File: src/rtl/core_brk_seq.sv
// core_brk_seq: interrupt-entry microsequencer for the 2A03 core.
// After the opcode fetch of BRK/IRQ/NMI/RESET, this block runs the six-cycle tail:
//   dummy read, push PCH/PCL/P, fetch vector low/high.
// It then pulses O_pc_load so the core loads O_pc and sets the I flag.
// While the sequence runs, this block drives the core bus.
//
// Optional feature macro: BRK_NMI_HIJACK_EN
//   defined   - vector addresses are sampled on entry to VEC_LO, so an NMI raised
//               during the pushes can redirect a BRK/IRQ to the NMI vector.
//   undefined - vector addresses are latched together with I_start.
//
// Ports:
//   I_clock, I_reset          clock, synchronous active-high reset
//   I_enable                  CPU cycle strobe; state advances only when high
//   I_start                   begin sequence (sampled in IDLE)
//   I_force_brk, I_res        hardware entry / RESET entry (stack cycles become reads)
//   I_vec_addr_lo/hi          vector byte addresses
//   I_pc, I_sp, I_p           PC after opcode fetch, stack pointer, status at start
//   I_data                    bus read data
//   O_addr, O_data, O_rw      bus address, write data, 1 = read
//   O_busy, O_sp              sequence in progress, running stack pointer
//   O_pc, O_pc_load           new PC and its one-enabled-cycle load pulse
module core_brk_seq #(
  parameter logic [7:0] STACK_PAGE = 8'h01,
  parameter logic [7:0] P_ONE_MASK = 8'h20
) (
  input  logic        I_clock,
  input  logic        I_reset,
  input  logic        I_enable,
  input  logic        I_start,
  input  logic        I_force_brk,
  input  logic        I_res,
  input  logic [15:0] I_vec_addr_lo,
  input  logic [15:0] I_vec_addr_hi,
  input  logic [15:0] I_pc,
  input  logic [7:0]  I_sp,
  input  logic [7:0]  I_p,
  input  logic [7:0]  I_data,
  output logic [15:0] O_addr,
  output logic [7:0]  O_data,
  output logic        O_rw,
  output logic        O_busy,
  output logic [7:0]  O_sp,
  output logic [15:0] O_pc,
  output logic        O_pc_load
);

  localparam logic [2:0] IDLE   = 3'd0;
  localparam logic [2:0] DUMMY  = 3'd1;
  localparam logic [2:0] PUSH_H = 3'd2;
  localparam logic [2:0] PUSH_L = 3'd3;
  localparam logic [2:0] PUSH_P = 3'd4;
  localparam logic [2:0] VEC_LO = 3'd5;
  localparam logic [2:0] VEC_HI = 3'd6;

  logic [2:0]  state;
  logic [15:0] ret_addr;
  logic [7:0]  stat;
  logic        res_entry;
  logic        b_flag;
  logic [15:0] vec_hi;
  logic [7:0]  pc_lo;
`ifndef BRK_NMI_HIJACK_EN
  logic [15:0] vec_lo;
`endif

  // Software BRK skips its signature byte, so the return address is PC+1.
  logic [15:0] ret_next;
  assign ret_next = I_force_brk ? I_pc : I_pc + 16'd1;

  always_ff @(posedge I_clock) begin
    if (I_reset) begin
      state     <= IDLE;
      ret_addr  <= 16'h0000;
      stat      <= 8'h00;
      res_entry <= 1'b0;
      b_flag    <= 1'b0;
      vec_hi    <= 16'h0000;
      pc_lo     <= 8'h00;
`ifndef BRK_NMI_HIJACK_EN
      vec_lo    <= 16'h0000;
`endif
      O_addr    <= 16'h0000;
      O_data    <= 8'h00;
      O_rw      <= 1'b1;
      O_busy    <= 1'b0;
      O_sp      <= 8'h00;
      O_pc      <= 16'h0000;
      O_pc_load <= 1'b0;
    end else if (I_enable) begin
      O_pc_load <= 1'b0;
      case (state)
        IDLE: begin
          if (I_start) begin
            ret_addr  <= ret_next;
            O_sp      <= I_sp;
            stat      <= I_p;
            res_entry <= I_res;
            b_flag    <= ~I_force_brk;
`ifndef BRK_NMI_HIJACK_EN
            vec_lo    <= I_vec_addr_lo;
            vec_hi    <= I_vec_addr_hi;
`endif
            O_addr    <= ret_next;
            O_data    <= 8'h00;
            O_rw      <= 1'b1;
            O_busy    <= 1'b1;
            state     <= DUMMY;
          end
        end
        DUMMY: begin
          O_addr <= {STACK_PAGE, O_sp};
          O_data <= ret_addr[15:8];
          O_rw   <= res_entry;
          O_sp   <= O_sp - 8'd1;
          state  <= PUSH_H;
        end
        PUSH_H: begin
          O_addr <= {STACK_PAGE, O_sp};
          O_data <= ret_addr[7:0];
          O_rw   <= res_entry;
          O_sp   <= O_sp - 8'd1;
          state  <= PUSH_L;
        end
        PUSH_L: begin
          O_addr <= {STACK_PAGE, O_sp};
          O_data <= stat | P_ONE_MASK | {3'b000, b_flag, 4'b0000};
          O_rw   <= res_entry;
          O_sp   <= O_sp - 8'd1;
          state  <= PUSH_P;
        end
        PUSH_P: begin
`ifdef BRK_NMI_HIJACK_EN
          // Late sampling lets an NMI that arrived during the pushes take the vector.
          O_addr <= I_vec_addr_lo;
          vec_hi <= I_vec_addr_hi;
`else
          O_addr <= vec_lo;
`endif
          O_data <= 8'h00;
          O_rw   <= 1'b1;
          state  <= VEC_LO;
        end
        VEC_LO: begin
          pc_lo  <= I_data;
          O_addr <= vec_hi;
          O_rw   <= 1'b1;
          state  <= VEC_HI;
        end
        VEC_HI: begin
          O_pc      <= {I_data, pc_lo};
          O_pc_load <= 1'b1;
          O_addr    <= 16'h0000;
          O_data    <= 8'h00;
          O_rw      <= 1'b1;
          O_busy    <= 1'b0;
          state     <= IDLE;
        end
        default: begin
          O_busy <= 1'b0;
          O_rw   <= 1'b1;
          state  <= IDLE;
        end
      endcase
    end
  end

endmodule

File: config.mk
export PLATFORM = asap7
export DESIGN_NAME = core_brk_seq
export DESIGN_NICKNAME = d
export VERILOG_FILES = /design/src/rtl/core_brk_seq.sv
export SDC_FILE = /design/constraint.sdc
export NUM_CORES = 1
export LEC_CHECK = 0
export BUFFER_PORTS_ARGS = -buffer_cell BUFx2_ASAP7_75t_R
export CORE_ASPECT_RATIO = 0.9
export CORE_MARGIN = 0.5
export CORE_UTILIZATION = 51
export CORNER = TC
export CTS_BUF_LIST = BUFx16f_ASAP7_75t_R
export CTS_CLUSTER_DIAMETER = 40
export DETAILED_ROUTE_END_ITERATION = 12
export GPL_TIMING_DRIVEN = 0
export PLACE_DENSITY = 0.89
export SYNTH_ARGS = -nofsm -noshare
export SYNTH_HDL_FRONTEND = slang
export SYNTH_SLANG_ARGS = --single-unit
File: constraint.sdc
# times in ps, capacitances in fF
create_clock -name I_clock -period 234 [get_ports I_clock]
set_input_delay 35.1 -clock I_clock [delete_from_list [all_inputs] [get_ports I_clock]]
set_output_delay 35.1 -clock I_clock [all_outputs]
set_load 2 [all_outputs]
File: asap7_excerpts/config.mk
# Excerpt of asap7/config.mk
# The design's config.mk overrides what is set with ?=.
export DONT_USE_CELLS          = *x1p*_ASAP7* *xp*_ASAP7*
export DONT_USE_CELLS          += SDF* ICG*
export IO_PLACER_H             ?= M4
export IO_PLACER_V             ?= M5
export PLACE_DENSITY ?= 0.60
export MIN_ROUTING_LAYER       ?= M2
export MIN_CLK_ROUTING_LAYER   ?= M4
export MAX_ROUTING_LAYER       ?= M7
File: asap7_excerpts/tech.lef
# Excerpt of asap7/lef/asap7_tech_1x_201209.lef
LAYER M1
  TYPE ROUTING ;
  DIRECTION VERTICAL ;
  PITCH 0.036 ;
  WIDTH 0.018 ;
END M1
LAYER M2
  TYPE ROUTING ;
  DIRECTION HORIZONTAL ;
  WIDTH 0.018 ;
  PITCH 0.045 0.036 ;
END M2
LAYER M3
  TYPE ROUTING ;
  DIRECTION VERTICAL ;
  PITCH 0.036 ;
  WIDTH 0.018 ;
END M3
LAYER M4
  TYPE ROUTING ;
  DIRECTION HORIZONTAL ;
  PITCH 0.048 ;
  WIDTH 0.024 ;
END M4
LAYER M5
  TYPE ROUTING ;
  DIRECTION VERTICAL ;
  PITCH 0.048 ;
  WIDTH 0.024 ;
END M5
LAYER M6
  TYPE ROUTING ;
  DIRECTION HORIZONTAL ;
  PITCH 0.064 ;
  WIDTH 0.032 ;
END M6
LAYER M7
  TYPE ROUTING ;
  DIRECTION VERTICAL ;
  PITCH 0.064 ;
  WIDTH 0.032 ;
  TYPE ROUTING ;
  DIRECTION VERTICAL ;
END M7
# Excerpt of asap7/lef/asap7sc7p5t_28_R_1x_220121a.lef
SITE asap7sc7p5t
  CLASS CORE ;
  SIZE 0.054 BY 0.270 ;
END asap7sc7p5t
File: asap7_excerpts/setRC.tcl
# Excerpt of asap7/setRC.tcl
# Resistance in kohm and capacitance in fF, per um of wire. Final timing uses extracted values instead.
set_layer_rc -layer M2 -resistance 4.62311E-02 -capacitance 1.84542E-01
set_layer_rc -layer M3 -resistance 3.63251E-02 -capacitance 1.53955E-01
set_layer_rc -layer M4 -resistance 2.03083E-02 -capacitance 1.89434E-01
set_layer_rc -layer M5 -resistance 1.93005E-02 -capacitance 1.71593E-01
set_layer_rc -layer M6 -resistance 1.18619E-02 -capacitance 1.76146E-01
set_layer_rc -layer M7 -resistance 1.25311E-02 -capacitance 1.47030E-01
set_wire_rc -signal -resistance 3.23151E-02 -capacitance 1.73323E-01
set_wire_rc -clock -resistance 5.13971E-02 -capacitance 1.44549E-01
File: asap7_excerpts/cells.lib
/* An excerpt, not the whole library; the values are those that the flow read. Cells: for some kinds
   of gate, the type with the most total area after synthesis of the first run. It also covers part
   of the worst setup path after synthesis of the first run. Some of that path's arcs have their
   delay table, with only the index points near the path's slews and loads. Further tables are
   examples, with their first few index points only. Units and nominal conditions, the same in each
   file, are given once. Other cells, attributes and tables are omitted. */
/* asap7/lib/NLDM/asap7sc7p5t_INVBUF_RVT_TT_nldm_220122.lib.gz */
library (asap7sc7p5t_INVBUF_RVT_TT_nldm_211120) {
  delay_model : table_lookup;
  capacitive_load_unit (1,ff);
  leakage_power_unit : "1pW";
  time_unit : "1ps";
  voltage_unit : "1V";
  nom_temperature : 25;
  nom_voltage : 0.7;
  operating_conditions (PVT_0P7V_25C) {
    process : 1;
    temperature : 25;
    voltage : 0.7;
  }
  lu_table_template (delay_template_7x7_x1) {
    variable_1 : input_net_transition;
    variable_2 : total_output_net_capacitance;
  }
  cell (BUFx2_ASAP7_75t_R) {
    area : 0.0729;
    pin (Y) {
      direction : output;
      function : "A";
      timing () {
        related_pin : "A";
        timing_sense : positive_unate;
        timing_type : combinational;
        cell_rise (delay_template_7x7_x1) {
          index_1 ("10, 20, 40");
          index_2 ("5.76, 11.52, 23.04");
          values ( \
            "28.3809, 39.8884, 62.7182", \
            "31.5351, 43.0399, 65.9169", \
            "37.1229, 48.6769, 71.4952" \
          );
        }
      }
    }
    pin (A) {
      direction : input;
      capacitance : 0.534279;
      rise_capacitance : 0.534279;
      fall_capacitance : 0.53423;
    }
  }
}
/* asap7/lib/NLDM/asap7sc7p5t_OA_RVT_TT_nldm_211120.lib.gz */
library (asap7sc7p5t_OA_RVT_TT_nldm_211120) {
  lu_table_template (delay_template_7x7_x1) {
    variable_1 : input_net_transition;
    variable_2 : total_output_net_capacitance;
  }
  power_lut_template (power_template_7x7_x1) {
    variable_1 : input_transition_time;
    variable_2 : total_output_net_capacitance;
  }
  cell (OA211x2_ASAP7_75t_R) {
    area : 0.11664;
    leakage_power () {
      value : 158.446;
    }
    pin (Y) {
      direction : output;
      function : "(A1 * B * C) + (A2 * B * C)";
      timing () {
        related_pin : "A2";
        timing_sense : positive_unate;
        timing_type : combinational;
        cell_rise (delay_template_7x7_x1) {
          index_1 ("20, 40");
          index_2 ("1.44, 2.88, 5.76");
          values ( \
            "29.9906, 34.1595, 41.0495", \
            "35.6082, 39.7212, 46.6285" \
          );
        }
      }
      internal_power () {
        related_pin : "C";
        when : "(!A1 * A2 * B)";
        rise_power (power_template_7x7_x1) {
          index_1 ("5, 10");
          index_2 ("1.44, 2.88");
          values ( \
            "0.182451, 0.188444", \
            "0.18054, 0.186668" \
          );
        }
      }
    }
    pin (A1) {
      direction : input;
      capacitance : 0.488092;
      rise_capacitance : 0.483123;
      fall_capacitance : 0.488092;
    }
    pin (A2) {
      direction : input;
      capacitance : 0.516908;
      rise_capacitance : 0.516651;
      fall_capacitance : 0.516908;
    }
    pin (B) {
      direction : input;
      capacitance : 0.393812;
      rise_capacitance : 0.393812;
      fall_capacitance : 0.387549;
    }
    pin (C) {
      direction : input;
      capacitance : 0.404454;
      rise_capacitance : 0.404454;
      fall_capacitance : 0.395856;
    }
  }
}
/* asap7/lib/NLDM/asap7sc7p5t_SEQ_RVT_TT_nldm_220123.lib */
library (asap7sc7p5t_SEQ_RVT_TT_nldm_220123) {
  lu_table_template (delay_template_7x7) {
    variable_1 : input_net_transition;
    variable_2 : total_output_net_capacitance;
  }
  power_lut_template (passive_power_template_7x1) {
    variable_1 : input_transition_time;
  }
  cell (DFFHQNx1_ASAP7_75t_R) {
    area : 0.2916;
    leakage_power () {
      value : 229.737;
    }
    pin (QN) {
      direction : output;
      function : "IQN";
      timing () {
        related_pin : "CLK";
        timing_sense : non_unate;
        timing_type : rising_edge;
        cell_rise (delay_template_7x7) {
          index_1 ("5, 10");
          index_2 ("2.88, 5.76");
          values ( \
            "59.6949, 73.0025", \
            "61.4278, 74.7336" \
          );
        }
      }
    }
    pin (CLK) {
      direction : input;
      capacitance : 0.474736;
      rise_capacitance : 0.474467;
      fall_capacitance : 0.474736;
      internal_power () {
        when : "(!D * !QN)";
        fall_power (passive_power_template_7x1) {
          index_1 ("5, 10");
          values ( \
            "0.573837, 0.570405" \
          );
        }
      }
    }
    pin (D) {
      direction : input;
      capacitance : 0.558822;
      rise_capacitance : 0.558822;
      fall_capacitance : 0.555706;
    }
    ff (IQN,IQNN) {
      clocked_on : "CLK";
      next_state : "!D";
    }
  }
}
/* asap7/lib/NLDM/asap7sc7p5t_SIMPLE_RVT_TT_nldm_211120.lib.gz */
library (asap7sc7p5t_SIMPLE_RVT_TT_nldm_211120) {
  lu_table_template (delay_template_7x7_x1) {
    variable_1 : input_net_transition;
    variable_2 : total_output_net_capacitance;
  }
  cell (AND3x1_ASAP7_75t_R) {
    area : 0.08748;
    pin (Y) {
      direction : output;
      function : "(A * B * C)";
      timing () {
        related_pin : "A";
        timing_sense : positive_unate;
        timing_type : combinational;
        cell_rise (delay_template_7x7_x1) {
          index_1 ("20, 40");
          index_2 ("0.72, 1.44");
          values ( \
            "26.0651, 29.7847", \
            "30.938, 34.7693" \
          );
        }
      }
      timing () {
        related_pin : "C";
        timing_sense : positive_unate;
        timing_type : combinational;
        cell_rise (delay_template_7x7_x1) {
          index_1 ("20, 40");
          index_2 ("0.72, 1.44, 2.88");
          values ( \
            "26.0358, 29.7683, 36.2138", \
            "28.9377, 32.7618, 39.3041" \
          );
        }
      }
    }
    pin (A) {
      direction : input;
      capacitance : 0.589755;
      rise_capacitance : 0.589102;
      fall_capacitance : 0.589755;
    }
    pin (B) {
      direction : input;
      capacitance : 0.553015;
      rise_capacitance : 0.553015;
      fall_capacitance : 0.541101;
    }
    pin (C) {
      direction : input;
      capacitance : 0.55229;
      rise_capacitance : 0.55229;
      fall_capacitance : 0.539277;
    }
  }
  cell (NAND2x1_ASAP7_75t_R) {
    area : 0.08748;
    leakage_power () {
      value : 91.2355;
    }
    pin (Y) {
      direction : output;
      function : "(!A) + (!B)";
    }
    pin (A) {
      direction : input;
      capacitance : 0.990183;
      rise_capacitance : 0.990183;
      fall_capacitance : 0.953971;
    }
    pin (B) {
      direction : input;
      capacitance : 0.990331;
      rise_capacitance : 0.988843;
      fall_capacitance : 0.990331;
    }
  }
}
; Word-level counts from Yosys, hierarchy flattened
; Cells that the tools add are included.
[totals]
latchBits = 0
out_inout_bits = 51
in_bits = 78
ram_bits = 0
wordCells = 55
rom_bits = 0
mem_count = 0
reg_bits = 120
[op_classes]
multipliers = 0
div = 0
muxes = 13
magnitude_cmp = 0
reduce_logical = 15
eq_ne = 7
add_sub_neg = 2
bitwise_logic = 3
n_shift = 0
[ops]
columns = op, n
row1 = one-hot mux 16 bit (5 select lines), 1
row2 = one-hot mux 8 bit (5 select lines), 1
row3 = 2-to-1 mux 16 bit, 2
row4 = one-hot mux 3 bit (6 select lines), 1
row5 = "adder 16 x 1 -> 16 bit, second input constant", 1
row6 = 2-to-1 mux 8 bit, 2
row7 = one-hot mux 8 bit (2 select lines), 1
row8 = AND reduction 3 bit, 5
row9 = nonzero test 5 bit, 2
row10 = "equality test 3 bit, second input constant", 3
row11 = OR 8 x 5 -> 8 bit, 1
row12 = "subtractor 8 x 1 -> 8 bit, second input constant", 1
row13 = "equality test 3 x 2 -> 1 bit, second input constant", 2
row14 = AND reduction 2 bit, 3
row15 = OR reduction 5 bit, 1
row16 = one-hot mux 1 bit (2 select lines), 2
row17 = "equality test 3 x 1 -> 1 bit, second input constant", 1
row18 = zero test 3 bit, 1
row19 = 2-to-1 mux 3 bit, 1
row20 = OR reduction 3 bit, 1
row21 = 2-to-1 mux 1 bit, 2
row22 = "!= test 2 bit, second input constant", 1
row23 = inverter 1 bit, 2
row24 = nonzero test 2 bit, 1
row25 = OR reduction 2 bit, 1

; Logic depth before layout (Yosys ltp)
; Gate-level depths: netlist of the first run.
[depth]
depth_word = 4
ltp_mapped = 8
mapped_depth_nobuf = 5

; Least setup slack after synthesis of the first run
; Ideal clock, no wire load.
[synth_path]
path_type = reg-to-reg
from = register state[0]
to = register ret_addr[6]
setup_time_ps = 20.2
stages_incl_launch_ff = 7
path_buffers = 3
slack_ps = -33.2
t_arrival_ps = 247.1
synth_period_minus_slack_ps = 267.2
required_time_ps = 213.8
path_cell_list = DFFHQNx1 BUFx3 AND3x1 BUFx3 AND3x1 BUFx2 OA211x2
[synth_between]
elab_chain_cells = 2
[synth_lines]
columns = item, line
row1 = "start, declared", 56  ; logic [2:0] state;
row2 = "start signal, assigned", 73  ; state <= IDLE;
row3 = "start signal, assigned", 108  ; state <= DUMMY;
row4 = "start signal, assigned", 116  ; state <= PUSH_H;
row5 = zero test 3 bit, 92  ; case (state)
row6 = AND reduction 3 bit (no line), --
row7 = "end signal, assigned", 95  ; ret_addr <= ret_next;
row8 = "end, declared", 57  ; logic [15:0] ret_addr;
; Every way passes these cells.
; A chain may end at the register's enable or synchronous reset.

; Worst setup path in the final report of the first run
[layout_path]
from = register state[1]
to = register pc_lo[6]
[layout_between]
elab_chain_cells = 2
[layout_lines]
columns = item, line
row1 = equality test 3 bit, 92
row2 = AND reduction 2 bit (no line), --
row3 = "end signal, assigned", 145  ; pc_lo <= I_data;
row4 = "end, declared", 62  ; logic [7:0] pc_lo;
; Every way passes these cells.

; The excerpt's cells in the synthesized netlist of the first run
[synth_cells_by_type]
columns = cell, n, area_um2
row1 = DFFHQNx1, 119, 34.700
row2 = OA211x2, 94, 10.964
row3 = NAND2x1, 83, 7.261
row4 = AND3x1, 25, 2.187
row5 = BUFx2, 29, 2.114
row6 = other types (31), 296, 29.277
row7 = total, 646, 86.503

; Worst setup path after synthesis of the first run, arc by arc
; Ideal clock, no wire load.
[synth_launch]
path_type = reg-to-reg
launch_clk_at_ps = 0.0
[synth_path_arcs]
columns = cell, pins, edge_in_out, input_transition_ps, fanout, output_load_fF, cell_delay_ps
row1 = DFFHQNx1, CLK->QN, rise->rise, 0.0, 5, 5.03, 67.9
row2 = BUFx3, A->Y, rise->rise, 54.8, 10, 6.03, 35.4
row3 = AND3x1, A->Y, rise->rise, 22.8, 1, 0.63, 26.3
row4 = BUFx3, A->Y, rise->rise, 12.2, 9, 6.67, 25.7
row5 = AND3x1, C->Y, rise->rise, 23.6, 1, 0.53, 25.6
row6 = BUFx2, A->Y, rise->rise, 11.4, 8, 8.07, 33.4
row7 = OA211x2, A2->Y, rise->rise, 38.9, 1, 0.56, 32.8
[synth_path_end]
t_arrival_ps = 247.1
required_time_ps = 213.8
slack_ps = -33.2

==> impl_metrics.csv, run 1 <==
group,metric,value,unit
floorplanning,rows,45,
global_routing,grt_max_degree,17,
final_layout,areaGrowthSynthToFinish,39.0,%
clock_network,cts.clk_slew.worst_paths,12,ps
yosys,ys_ff_latch,119,
worst_setup_path,criticalPathCategory,"reg -> reg",
yosys,synth_nets,724,
final_layout,drive_gt1_frac,0.583,
sta,fin_crit_sh,1.16,
worst_setup_path,crit_chain,"INVx1 > OR3x1 > BUFx3 > OR2x2 > BUFx6f > BUFx12f > NAND2x2 > OA211x2",
clock_network,cts_tree,"built",
worst_setup_path,cp-start-kind,"flop",
final_layout,layout.cells.non_filler,947,
worst_setup_path,cp.arrival,317,ps
floorplanning,die_h,13.4,um
sta,final.setup.worst_slack,-38.5,ps
final_layout,nNetsFinal,922,
sta,finalClockSkew,6.22,ps
sta,setup_viol_count_final,113,
place,place_congestion,0.595,
yosys,syn_avg_cell_area,0.134,um2
worst_setup_path,cp.required,278,ps
global_routing,grt_pass1_wl,3.50,mm
floorplanning,coreArea,166,um2
final_layout,final_area,120,um2
floorplanning,dieArea,197,um2
yosys,yosys-top-cells-area,"DFFHQNx1, OA211x2, NAND2x1",
sta,period_needed,273,ps
route,viasPerCell,7.97,
floorplanning,die_x,14.7,um
run_status,violations,"setup timing",
final_layout,final_common_cell,"BUFx2",
power,finalPower,2000,uW
sta,slew_viol_final,0,
yosys,netlist-cell-type-count,36,
sta,hold_violations,0,
power,pwr_density_cell,16600,nW/um2
place,dp.cells,863,
floorplanning,io_pins,129,
place,hpwl,1.52,mm
clock_network,clock_path_buffers,2,
clock_network,htree_levels,4,
place,port_buffers,127,
power,peakVddDrop,6.48,mV
worst_setup_path,slowest_delay,62,ps
yosys,yosys_warnings,1,
clock_network,clk_latency,60,ps
clock_network,ctsHoldBuffers,0,
global_routing,first_global_vias,6706,
sta,rsz0062_at_grt,"yes",
power,power.leakage,0.125,uW
worst_setup_path,end_kind,"flop",
yosys,syn_area,86.5,um2
route,wl,2.52,mm
floorplanning,initial_utilization,0.521,
run_status,outcome,"complete, but fails checks",
yosys,syn-instance-count,646,
final_layout,most-common-layout-cells,"BUFx2, DFFHQNx1, OA211x2, INVx1, NAND2x2",
clock_network,clk_root_buffer_cell,"BUFx16f",
worst_setup_path,crit_fanout,10,
worst_setup_path,r2r_slack,-39,ps
route,drc,0,
sta,relSlewSlack,0.729,
yosys,yosys.area.top_type,"DFFHQNx1",
place,place_ws,-43.1,ps
route,dr_total_vias,7547,
sta,hold_ws,7.88,ps
global_routing,track_usage,0.147,
job,maxCapViolations,0,
place,placed_cell_area,100,um2
worst_setup_path,slowest_stage,"DFFHQNx1",
clock_network,clock_sinks,119,
route,ant_nets,0,
yosys,synth_top_area_share,0.401,
final_layout,diodes,0,
route,first_pass_iters,4,
sta,fmax,3670,MHz
yosys,yosysSeqAreaShare,0.401,
global_routing,grt_remaining_overflow,0,
route,first_iter_violations,179,
route,wire_per_inst,2.66,um
clock_network,cts_made_buffers,17,
final_layout,fillers,600,
hold_path,min_path_type,"in -> reg",
sta,tightest_slew,86.7,ps
-- synth_stat cells --
cell type	count
NOR3x1	1
AO211x2	1
NOR2x1	4
AO21x1	34
AND5x1	2
XOR2x2	7
OA21x2	16
OR3x1	12
AND2x2	21
OA31x2	2
BUFx4f	1
OA22x2	4
NAND2x2	1
AO221x1	9
AO32x1	5
OR4x1	2
BUFx12f	1
AND4x1	11
OR2x2	15
AOI211x1	5
AOI21x1	13
OA222x2	1
INVx1	67
AND3x1	25
NAND2x1	83
BUFx6f	4
DFFHQNx1	119
BUFx3	18
OA211x2	94
BUFx2	29
AND2x4	1
XNOR2x2	8
OAI22x1	19
AO31x2	1
AOI221x1	4
OAI21x1	6
-- power by group --
part,total (uW),internal (uW),switching [uW],leakage [uW]
registers,698,661,36.8,0.0267
logic,395,213,182,0.0875
clock network,903,559,344,0.0109
-- layout make-up --
class,count,area (um2),area share
multi-input combinational,407,47.8,0.397
sequential,119,34.7,0.289
timing repair buffer,184,17.4,0.145
buffer,48,6.98,0.0581
clock buffer,18,5.77,0.0480
inverter,67,2.97,0.0247
tap,90,2.62,0.0218
clock inverter,14,2.01,0.0167
-- state kept, by name, summed over array words and instances, names as in the netlist --
name / flops
vec_hi: 16
O_rw: 1
O_pc_load: 1
stat: 7
O_busy: 1
O_data: 8
res_entry: 1
state: 3
pc_lo: 8
O_pc: 16
O_sp: 8
O_addr: 16
b_flag: 1
vec_lo: 16
ret_addr: 16
-- worst paths after layout --
path,cells past startpoint,endpoint,from
hold reg to reg,1,O_addr[11],O_addr[11]
setup / recovery,8,pc_lo[6],state[1]
hold / removal,2,vec_lo[10],I_vec_addr_lo[10]
setup reg to reg,8,pc_lo[6],state[1]
-- worst max-delay path: cells and delay by family, from the launching register on --
kind                   cells  cell delay (ps)
buffers and inverters      4               96
AND/OR/NAND/NOR            3               71
flip-flops                 1               62
AO/OA/AOI/OAI              1               27
-- kinds of logic (layout without fill, tap and decap cells) --
group / count (synthesis) / count (layout) / synth area share
AO/OA/AOI/OAI: 214 / 214 / 0.298
XOR/XNOR: 15 / 15 / 0.0278
buffers and inverters: 120 / 331 / 0.0876
flip-flops: 119 / 119 / 0.401
AND/OR/NAND/NOR: 178 / 178 / 0.185
-- timing repair --
| action | in CTS | in global routing |
|---|---|---|
| pin swaps | 75 | 41 |
| gates resized for setup | 102 | 51 |
| setup buffers | 30 | 16 |
| endpoints found under the setup margin | 115 | 117 |
| gates cloned | 12 | 3 |
-- metrics by stage --
step,util,TNS (ps)
global placement,0.603,-3008
floorplan,-,-1393
CTS,0.706,-1999
finish,0.724,-2904
detailed placement,0.603,-3055
global route,0.724,-3512
-- routing by layer --
metal,GRT usage,wire length [um],vias to the layer above
M3,0.296,1240,791
M4,0.0653,362,143
M2,0.318,817,3935
M6,0,9,0
M1,-,-,2674
M7,0,0,-
M5,0.0393,88,4
No activity file was read; power rests on OpenSTA's default activity.
==> run 2: changes to the inputs <==
--- a/constraint.sdc
+++ b/constraint.sdc
@@ -4,2 +4,2 @@
 set_output_delay 35.1 -clock I_clock [all_outputs]
-set_load 2 [all_outputs]
+set_load 1 [all_outputs]
==> impl_metrics.csv, run 2 (synthesis gave the netlist of run 1 again) <==
group,metric,value,unit
sta,final.setup.worst_slack,-42.8,ps
worst_setup_path,cp-start-kind,"flop",
power,clkPwrFrac,0.456,
route,first_iter_violations,204,
final_layout,most-common-layout-cells,"BUFx2, DFFHQNx1, OA211x2, INVx1, NAND2x2",
sta,fmax,3610,MHz
sta,hold_ws,5.98,ps
final_layout,layout.cells.non_filler,947,
worst_setup_path,cpLargestDelayFamily,"simple AND/OR/NAND/NOR gates",
hold_path,holdCritStartpoint,"I_vec_addr_lo[10]",
global_routing,grt_remaining_overflow,0,
worst_setup_path,slowest_delay,64,ps
sta,setup_viol_count_final,115,
worst_setup_path,crit_chain,"AND2x4 > NAND2x2 > OR3x1 > BUFx6f > BUFx12f > OR3x1 > OA211x2",
route,first_pass_iters,4,
final_layout,final_area,120,um2
sta,rsz0062_at_grt,"yes",
power,power.share.combinational,0.192,
final_layout,areaGrowthSynthToFinish,38.5,%
power,pwr_density_cell,16500,nW/um2
sta,slew_viol_final,0,
power,peakVddDrop,6.57,mV
route,wl,2.43,mm
clock_network,cts_made_buffers,17,
floorplanning,rows,45,
sta,hold_violations,0,
clock_network,clock_sinks,119,
global_routing,grt_busiest_layer,"M2",
clock_network,clk_latency,61,ps
global_routing,grt_use_m4,0.0599,
final_layout,nNetsFinal,922,
worst_setup_path,slowest_stage,"DFFHQNx1",
floorplanning,die_x,14.7,um
clock_network,cts_tree,"built",
worst_setup_path,path_buf_inv,2,
worst_setup_path,cp.arrival,328,ps
sta,fin_crit_sh,1.18,
global_routing,grt_max_degree,17,
place,dp.cells,863,
global_routing,track_usage,0.148,
floorplanning,die_h,13.4,um
power,power.leakage,0.125,uW
job,maxCapViolations,0,
worst_setup_path,cp.required,285,ps
worst_setup_path,startpoint,"state[1]",
final_layout,diodes,0,
route,drc,0,
worst_setup_path,criticalPathCategory,"reg -> reg",
sta,relSlewSlack,0.714,
sta,setup-tns-final,-3175,ps
worst_setup_path,crit_top_cell,"OR3x1",
power,power.switching,551,uW
worst_setup_path,crit_fanout,8,
global_routing,use_m3,0.292,
run_status,violations,"setup timing",
clock_network,clock_path_buffers,2,
hold_path,min_path_type,"in -> reg",
floorplanning,io_pins,129,
place,place_ws,-43.1,ps
worst_setup_path,end_kind,"flop",
route,ant_nets,0,
worst_setup_path,rr_startpoint,"state[1]",
place,hpwl,1.52,mm
floorplanning,dieArea,197,um2
route,viasPerCell,7.90,
power,p_sw_frac,0.278,
route,wire_per_inst,2.57,um
route,dr_total_vias,7481,
run_status,outcome,"complete, but fails checks",
power,seqPwrFrac,0.351,
place,place_congestion,0.595,
global_routing,grt_pass1_wl,3.51,mm
clock_network,cts.clk_slew.worst_paths,12,ps
global_routing,grtUsagem2,0.324,
sta,finalClockSkew,7.25,ps
place,port_buffers,127,
final_layout,drive_gt1_frac,0.573,
place,placed_cell_area,100,um2
floorplanning,initial_utilization,0.521,
power,power.internal,1430,uW
floorplanning,coreArea,166,um2
sta,tightest_slew,91.5,ps
clock_network,clk_root_buffer_cell,"BUFx16f",
global_routing,first_global_vias,6769,
clock_network,htree_levels,4,
worst_setup_path,r2r_slack,-43,ps
clock_network,ctsHoldBuffers,0,
sta,period_needed,277,ps
final_layout,final_common_cell,"BUFx2",
==> run 2: changes by cell type in the layout (fill, tap and decap cells not counted), moves of 2 or more <==
cell | previous run | this run
BUFx12f | 21 | 23
BUFx3 | 21 | 23
BUFx4f | 4 | 6
BUFx6f | 41 | 36
NAND2x1 | 29 | 38
NAND2x2 | 55 | 46
==> run 2: path summary, 6_finish.rpt <==
kind / cells after the start / to
worst max-delay path: 7 / ret_addr[6]
worst min-delay path: 2 / vec_lo[10]
worst max register to register: 7 / ret_addr[6]
worst min register to register: 1 / O_addr[11]
==> run 2: stage by stage <==
step | utilization | total power (uW)
floorplan | - | 919
global placement | 0.603 | 991
detailed placement | 0.603 | 993
CTS | 0.706 | 1950
global route | 0.722 | 2010
finish | 0.722 | 1980
==> run 2: timing repair <==
| item | 4_1_cts | 5_1_grt |
|---|---|---|
| pin swaps | 75 | 22 |
| setup buffers | 31 | 10 |
| resized for setup | 102 | 36 |
| endpoints found under the setup margin | 115 | 117 |
| gates cloned | 12 | 3 |
==> run 2: worst reg2reg max path, stage delays in order, from the launching register on <==
cell,delay (ps)
DFFHQNx1,64
AND2x4,31
NAND2x2,11
OR3x1,40
BUFx6f,28
BUFx12f,24
OR3x1,35
OA211x2,36
==> run 2: layer usage <==
metal  routed length [um]  vias to the layer above
M1                      -                     2674
M2                    785                     3930
M3                   1200                      736
M4                    347                      139
M5                     96                        2
M6                      1                        0
M7                      0                        -
==> run 2: area by class of cell <==
| cell class | instances | area (um2) |
|---|---|---|
| tap | 90 | 2.62 |
| sequential | 119 | 34.7 |
| inverter | 67 | 2.97 |
| clock inverter | 14 | 2.01 |
| timing repair buffer | 181 | 16.8 |
| multi-input combinational | 407 | 47.2 |
| clock buffer | 18 | 5.77 |
| fill | 628 | 46.2 |
| buffer | 51 | 7.67 |
==> run 2: power groups by stage <==
stage | Combinational [uW] | Clock (uW) | Sequential (uW)
final | 381 | 903 | 696
after global routing | 391 | 925 | 697
after CTS | 359 | 897 | 693
after detailed placement | 288 | 0 | 705
after global placement | 286 | 0 | 705
after floorplan | 220 | 0 | 700
==> run 3: changes to the inputs <==
- ABC_AREA: not set -> 1
- SKIP_LAST_GASP: not set -> 1
==> impl_metrics.csv, run 3 <==
group,metric,value,unit
power,clkPwrFrac,0.404,
power,finalPower,2120,uW
sta,period_needed,268,ps
route,viasPerCell,7.02,
global_routing,track_usage,0.131,
place,placed_cell_area,102,um2
worst_setup_path,timing.rr.end,"O_addr[4]",
route,drc,0,
global_routing,grt_remaining_overflow,0,
clock_network,clk_root_buffer_cell,"BUFx16f",
worst_setup_path,slowest_stage,"DFFHQNx1",
clock_network,cts_made_buffers,17,
worst_setup_path,end_kind,"flop",
sta,hold_ws,3.26,ps
yosys,yosysMostFrequentCell,"INVx1",
final_layout,areaGrowthSynthToFinish,32.9,%
floorplanning,io_pins,129,
power,power.share.combinational,0.257,
yosys,yosys-top-cells-area,"DFFHQNx1, OA21x2, INVx1",
run_status,outcome,"complete, but fails checks",
sta,rsz0062_at_grt,"yes",
floorplanning,dieArea,204,um2
worst_setup_path,rr_startpoint,"state[1]",
worst_setup_path,cp.arrival,310,ps
worst_setup_path,slowest_delay,51,ps
yosys,syn_area,90.0,um2
yosys,netlist-cell-type-count,34,
sta,fmax,3730,MHz
sta,hold_violations,0,
power,pwr_density_cell,17700,nW/um2
power,p_sw_frac,0.281,
yosys,synth_top_area_share,0.385,
yosys,yosysSeqAreaShare,0.385,
route,wl,2.20,mm
clock_network,htree_levels,4,
sta,tightest_slew,71.4,ps
global_routing,grt_pass1_wl,3.35,mm
worst_setup_path,crit_path_end,"O_addr[4]",
worst_setup_path,r2r_slack,-34,ps
route,dr_total_vias,7447,
floorplanning,coreArea,173,um2
place,hpwl,1.46,mm
worst_setup_path,crit_fanout,5,
sta,fin_crit_sh,1.14,
floorplanning,die_x,15.0,um
place,place_congestion,0.589,
yosys,synth_flop_cell,"DFFHQNx1",
global_routing,first_global_vias,6930,
route,first_iter_violations,160,
route,ant_nets,0,
run_status,violations,"setup timing",
power,power.leakage,0.119,uW
worst_setup_path,crit_chain,"BUFx6f > NAND2x2 > NOR2x2 > NOR2x2 > NOR2x2 > AO21x1 > BUFx6f > INVx8 > BUFx6f > OAI21x1 > AOI21x1",
floorplanning,die_h,13.6,um
final_layout,final_common_cell,"BUFx2",
final_layout,nNetsFinal,1034,
final_layout,final_area,120,um2
global_routing,grt_max_degree,17,
power,seqPwrFrac,0.339,
power,power.internal,1520,uW
sta,setup-tns-final,-2342,ps
clock_network,clock_path_buffers,2,
final_layout,diodes,0,
sta,setup_viol_count_final,108,
yosys,syn-instance-count,737,
sta,finalClockSkew,8.38,ps
power,power.switching,596,uW
clock_network,cts.clk_slew.worst_paths,11,ps
route,wire_per_inst,2.08,um
yosys,yosys.area.top_type,"DFFHQNx1",
yosys,syn_avg_cell_area,0.122,um2
floorplanning,rows,46,
clock_network,clk_latency,61,ps
worst_setup_path,cp-start-kind,"flop",
clock_network,cts_tree,"built",
final_layout,most-common-layout-cells,"BUFx2, INVx1, DFFHQNx1, OA21x2, NAND2x1",
yosys,synth_common_cells,"INVx1, DFFHQNx1, OA21x2, NAND2x1, AOI21x1",
hold_path,min_path_type,"in -> reg",
place,port_buffers,125,
clock_network,clock_sinks,119,
power,peakVddDrop,7.94,mV
sta,relSlewSlack,0.777,
worst_setup_path,startpoint,"state[1]",
yosys,yosys_warnings,1,
floorplanning,initial_utilization,0.520,
worst_setup_path,rr_worst_depth,11,
sta,slew_viol_final,0,
worst_setup_path,criticalPathCategory,"reg -> reg",
job,maxCapViolations,0,
worst_setup_path,cp.required,276,ps
sta,final.setup.worst_slack,-33.8,ps
route,first_pass_iters,4,
yosys,ys_ff_latch,119,
yosys,ys_async_sr_fraction,0,
final_layout,drive_gt1_frac,0.466,
yosys,synth_nets,815,
==> run 3: worst min-delay path by stage <==
| stage | slack [ps] | from | end | cells after the start |
|---|---|---|---|---|
| 2_1_floorplan | 46 | I_p[0] | stat[0] | 1 |
| 3_3_place_gp | 62 | I_vec_addr_lo[10] | vec_lo[10] | 2 |
| 3_5_place_dp | 63 | I_vec_addr_lo[14] | vec_lo[14] | 2 |
| 4_1_cts | 0.0005 | I_vec_addr_hi[13] | vec_hi[13] | 2 |
| 5_1_grt | 1 | I_p[3] | stat[3] | 2 |
| 6_report | 3 | I_p[3] | stat[3] | 2 |
==> run 3: layout make-up <==
type	count	area (um2)
Buffer	45	5.86
Clock buffer	19	6.09
Inverter	141	6.49
Multi-Input combinational cell	432	46.1
Timing Repair Buffer	199	16.8
Timing Repair inverter	1	0.0729
Fill cell	727	53.4
Sequential cell	119	34.7
Clock inverter	13	0.744
Tap cell	92	2.68
==> run 3: worst max-delay path: cells and delay by family (launching register included) <==
family | cells | cell delay, ps
buffers and inverters | 4 | 78
and+or+nand+nor | 4 | 58
AOI/OAI and AO/OA | 3 | 58
DFF | 1 | 51
==> run 3: timing repair <==
item	4_1_cts	5_1_grt
resized for setup	87	13
hold buffers	22	10
endpoints found under the setup margin	116	117
pin swaps	41	7
endpoints found under the hold margin	22	10
setup buffers	28	4
cloned	10	1
==> run 3: kinds of logic (layout without fill, tap and decap cells) <==
group / Yosys count / count (layout) / share of synthesized area
XOR/XNOR: 8 / 8 / 0.0143
AND/OR/NAND/NOR: 157 / 157 / 0.165
AO/OA/AOI/OAI: 267 / 267 / 0.324
buffers and inverters: 186 / 418 / 0.111
flip-flops: 119 / 119 / 0.385
==> run 3: metrics by stage <==
stage / cells / setup slack, ps / utilization
2_1_floorplan: 737 / -47.1 / -
3_3_place_gp: 954 / -73.5 / 0.591
3_5_place_dp: 954 / -74.0 / 0.591
4_1_cts: 1046 / -25.4 / 0.681
5_1_grt: 1061 / -39.6 / 0.691
6_report: 1061 / -33.8 / 0.691
==> run 3: power groups by stage <==
| stage | clock (uW) | sequential [uW] | combinational, uW |
|---|---|---|---|
| after floorplan | 0 | 726 | 349 |
| after global placement | 0 | 728 | 437 |
| after detailed placement | 0 | 729 | 441 |
| after CTS | 854 | 717 | 526 |
| after global routing | 878 | 720 | 564 |
| final | 856 | 717 | 545 |
==> run 3: per-layer routing <==
| layer | routed length [um] | GRT usage | share of wire |
|---|---|---|---|
| M3 | 1130 | 0.276 | 0.51 |
| M2 | 771 | 0.284 | 0.35 |
| M7 | 0 | 0 | 0 |
| M5 | 67 | 0.0333 | 0.030 |
| M4 | 237 | 0.0404 | 0.11 |
| M6 | 0 | 0 | 0 |
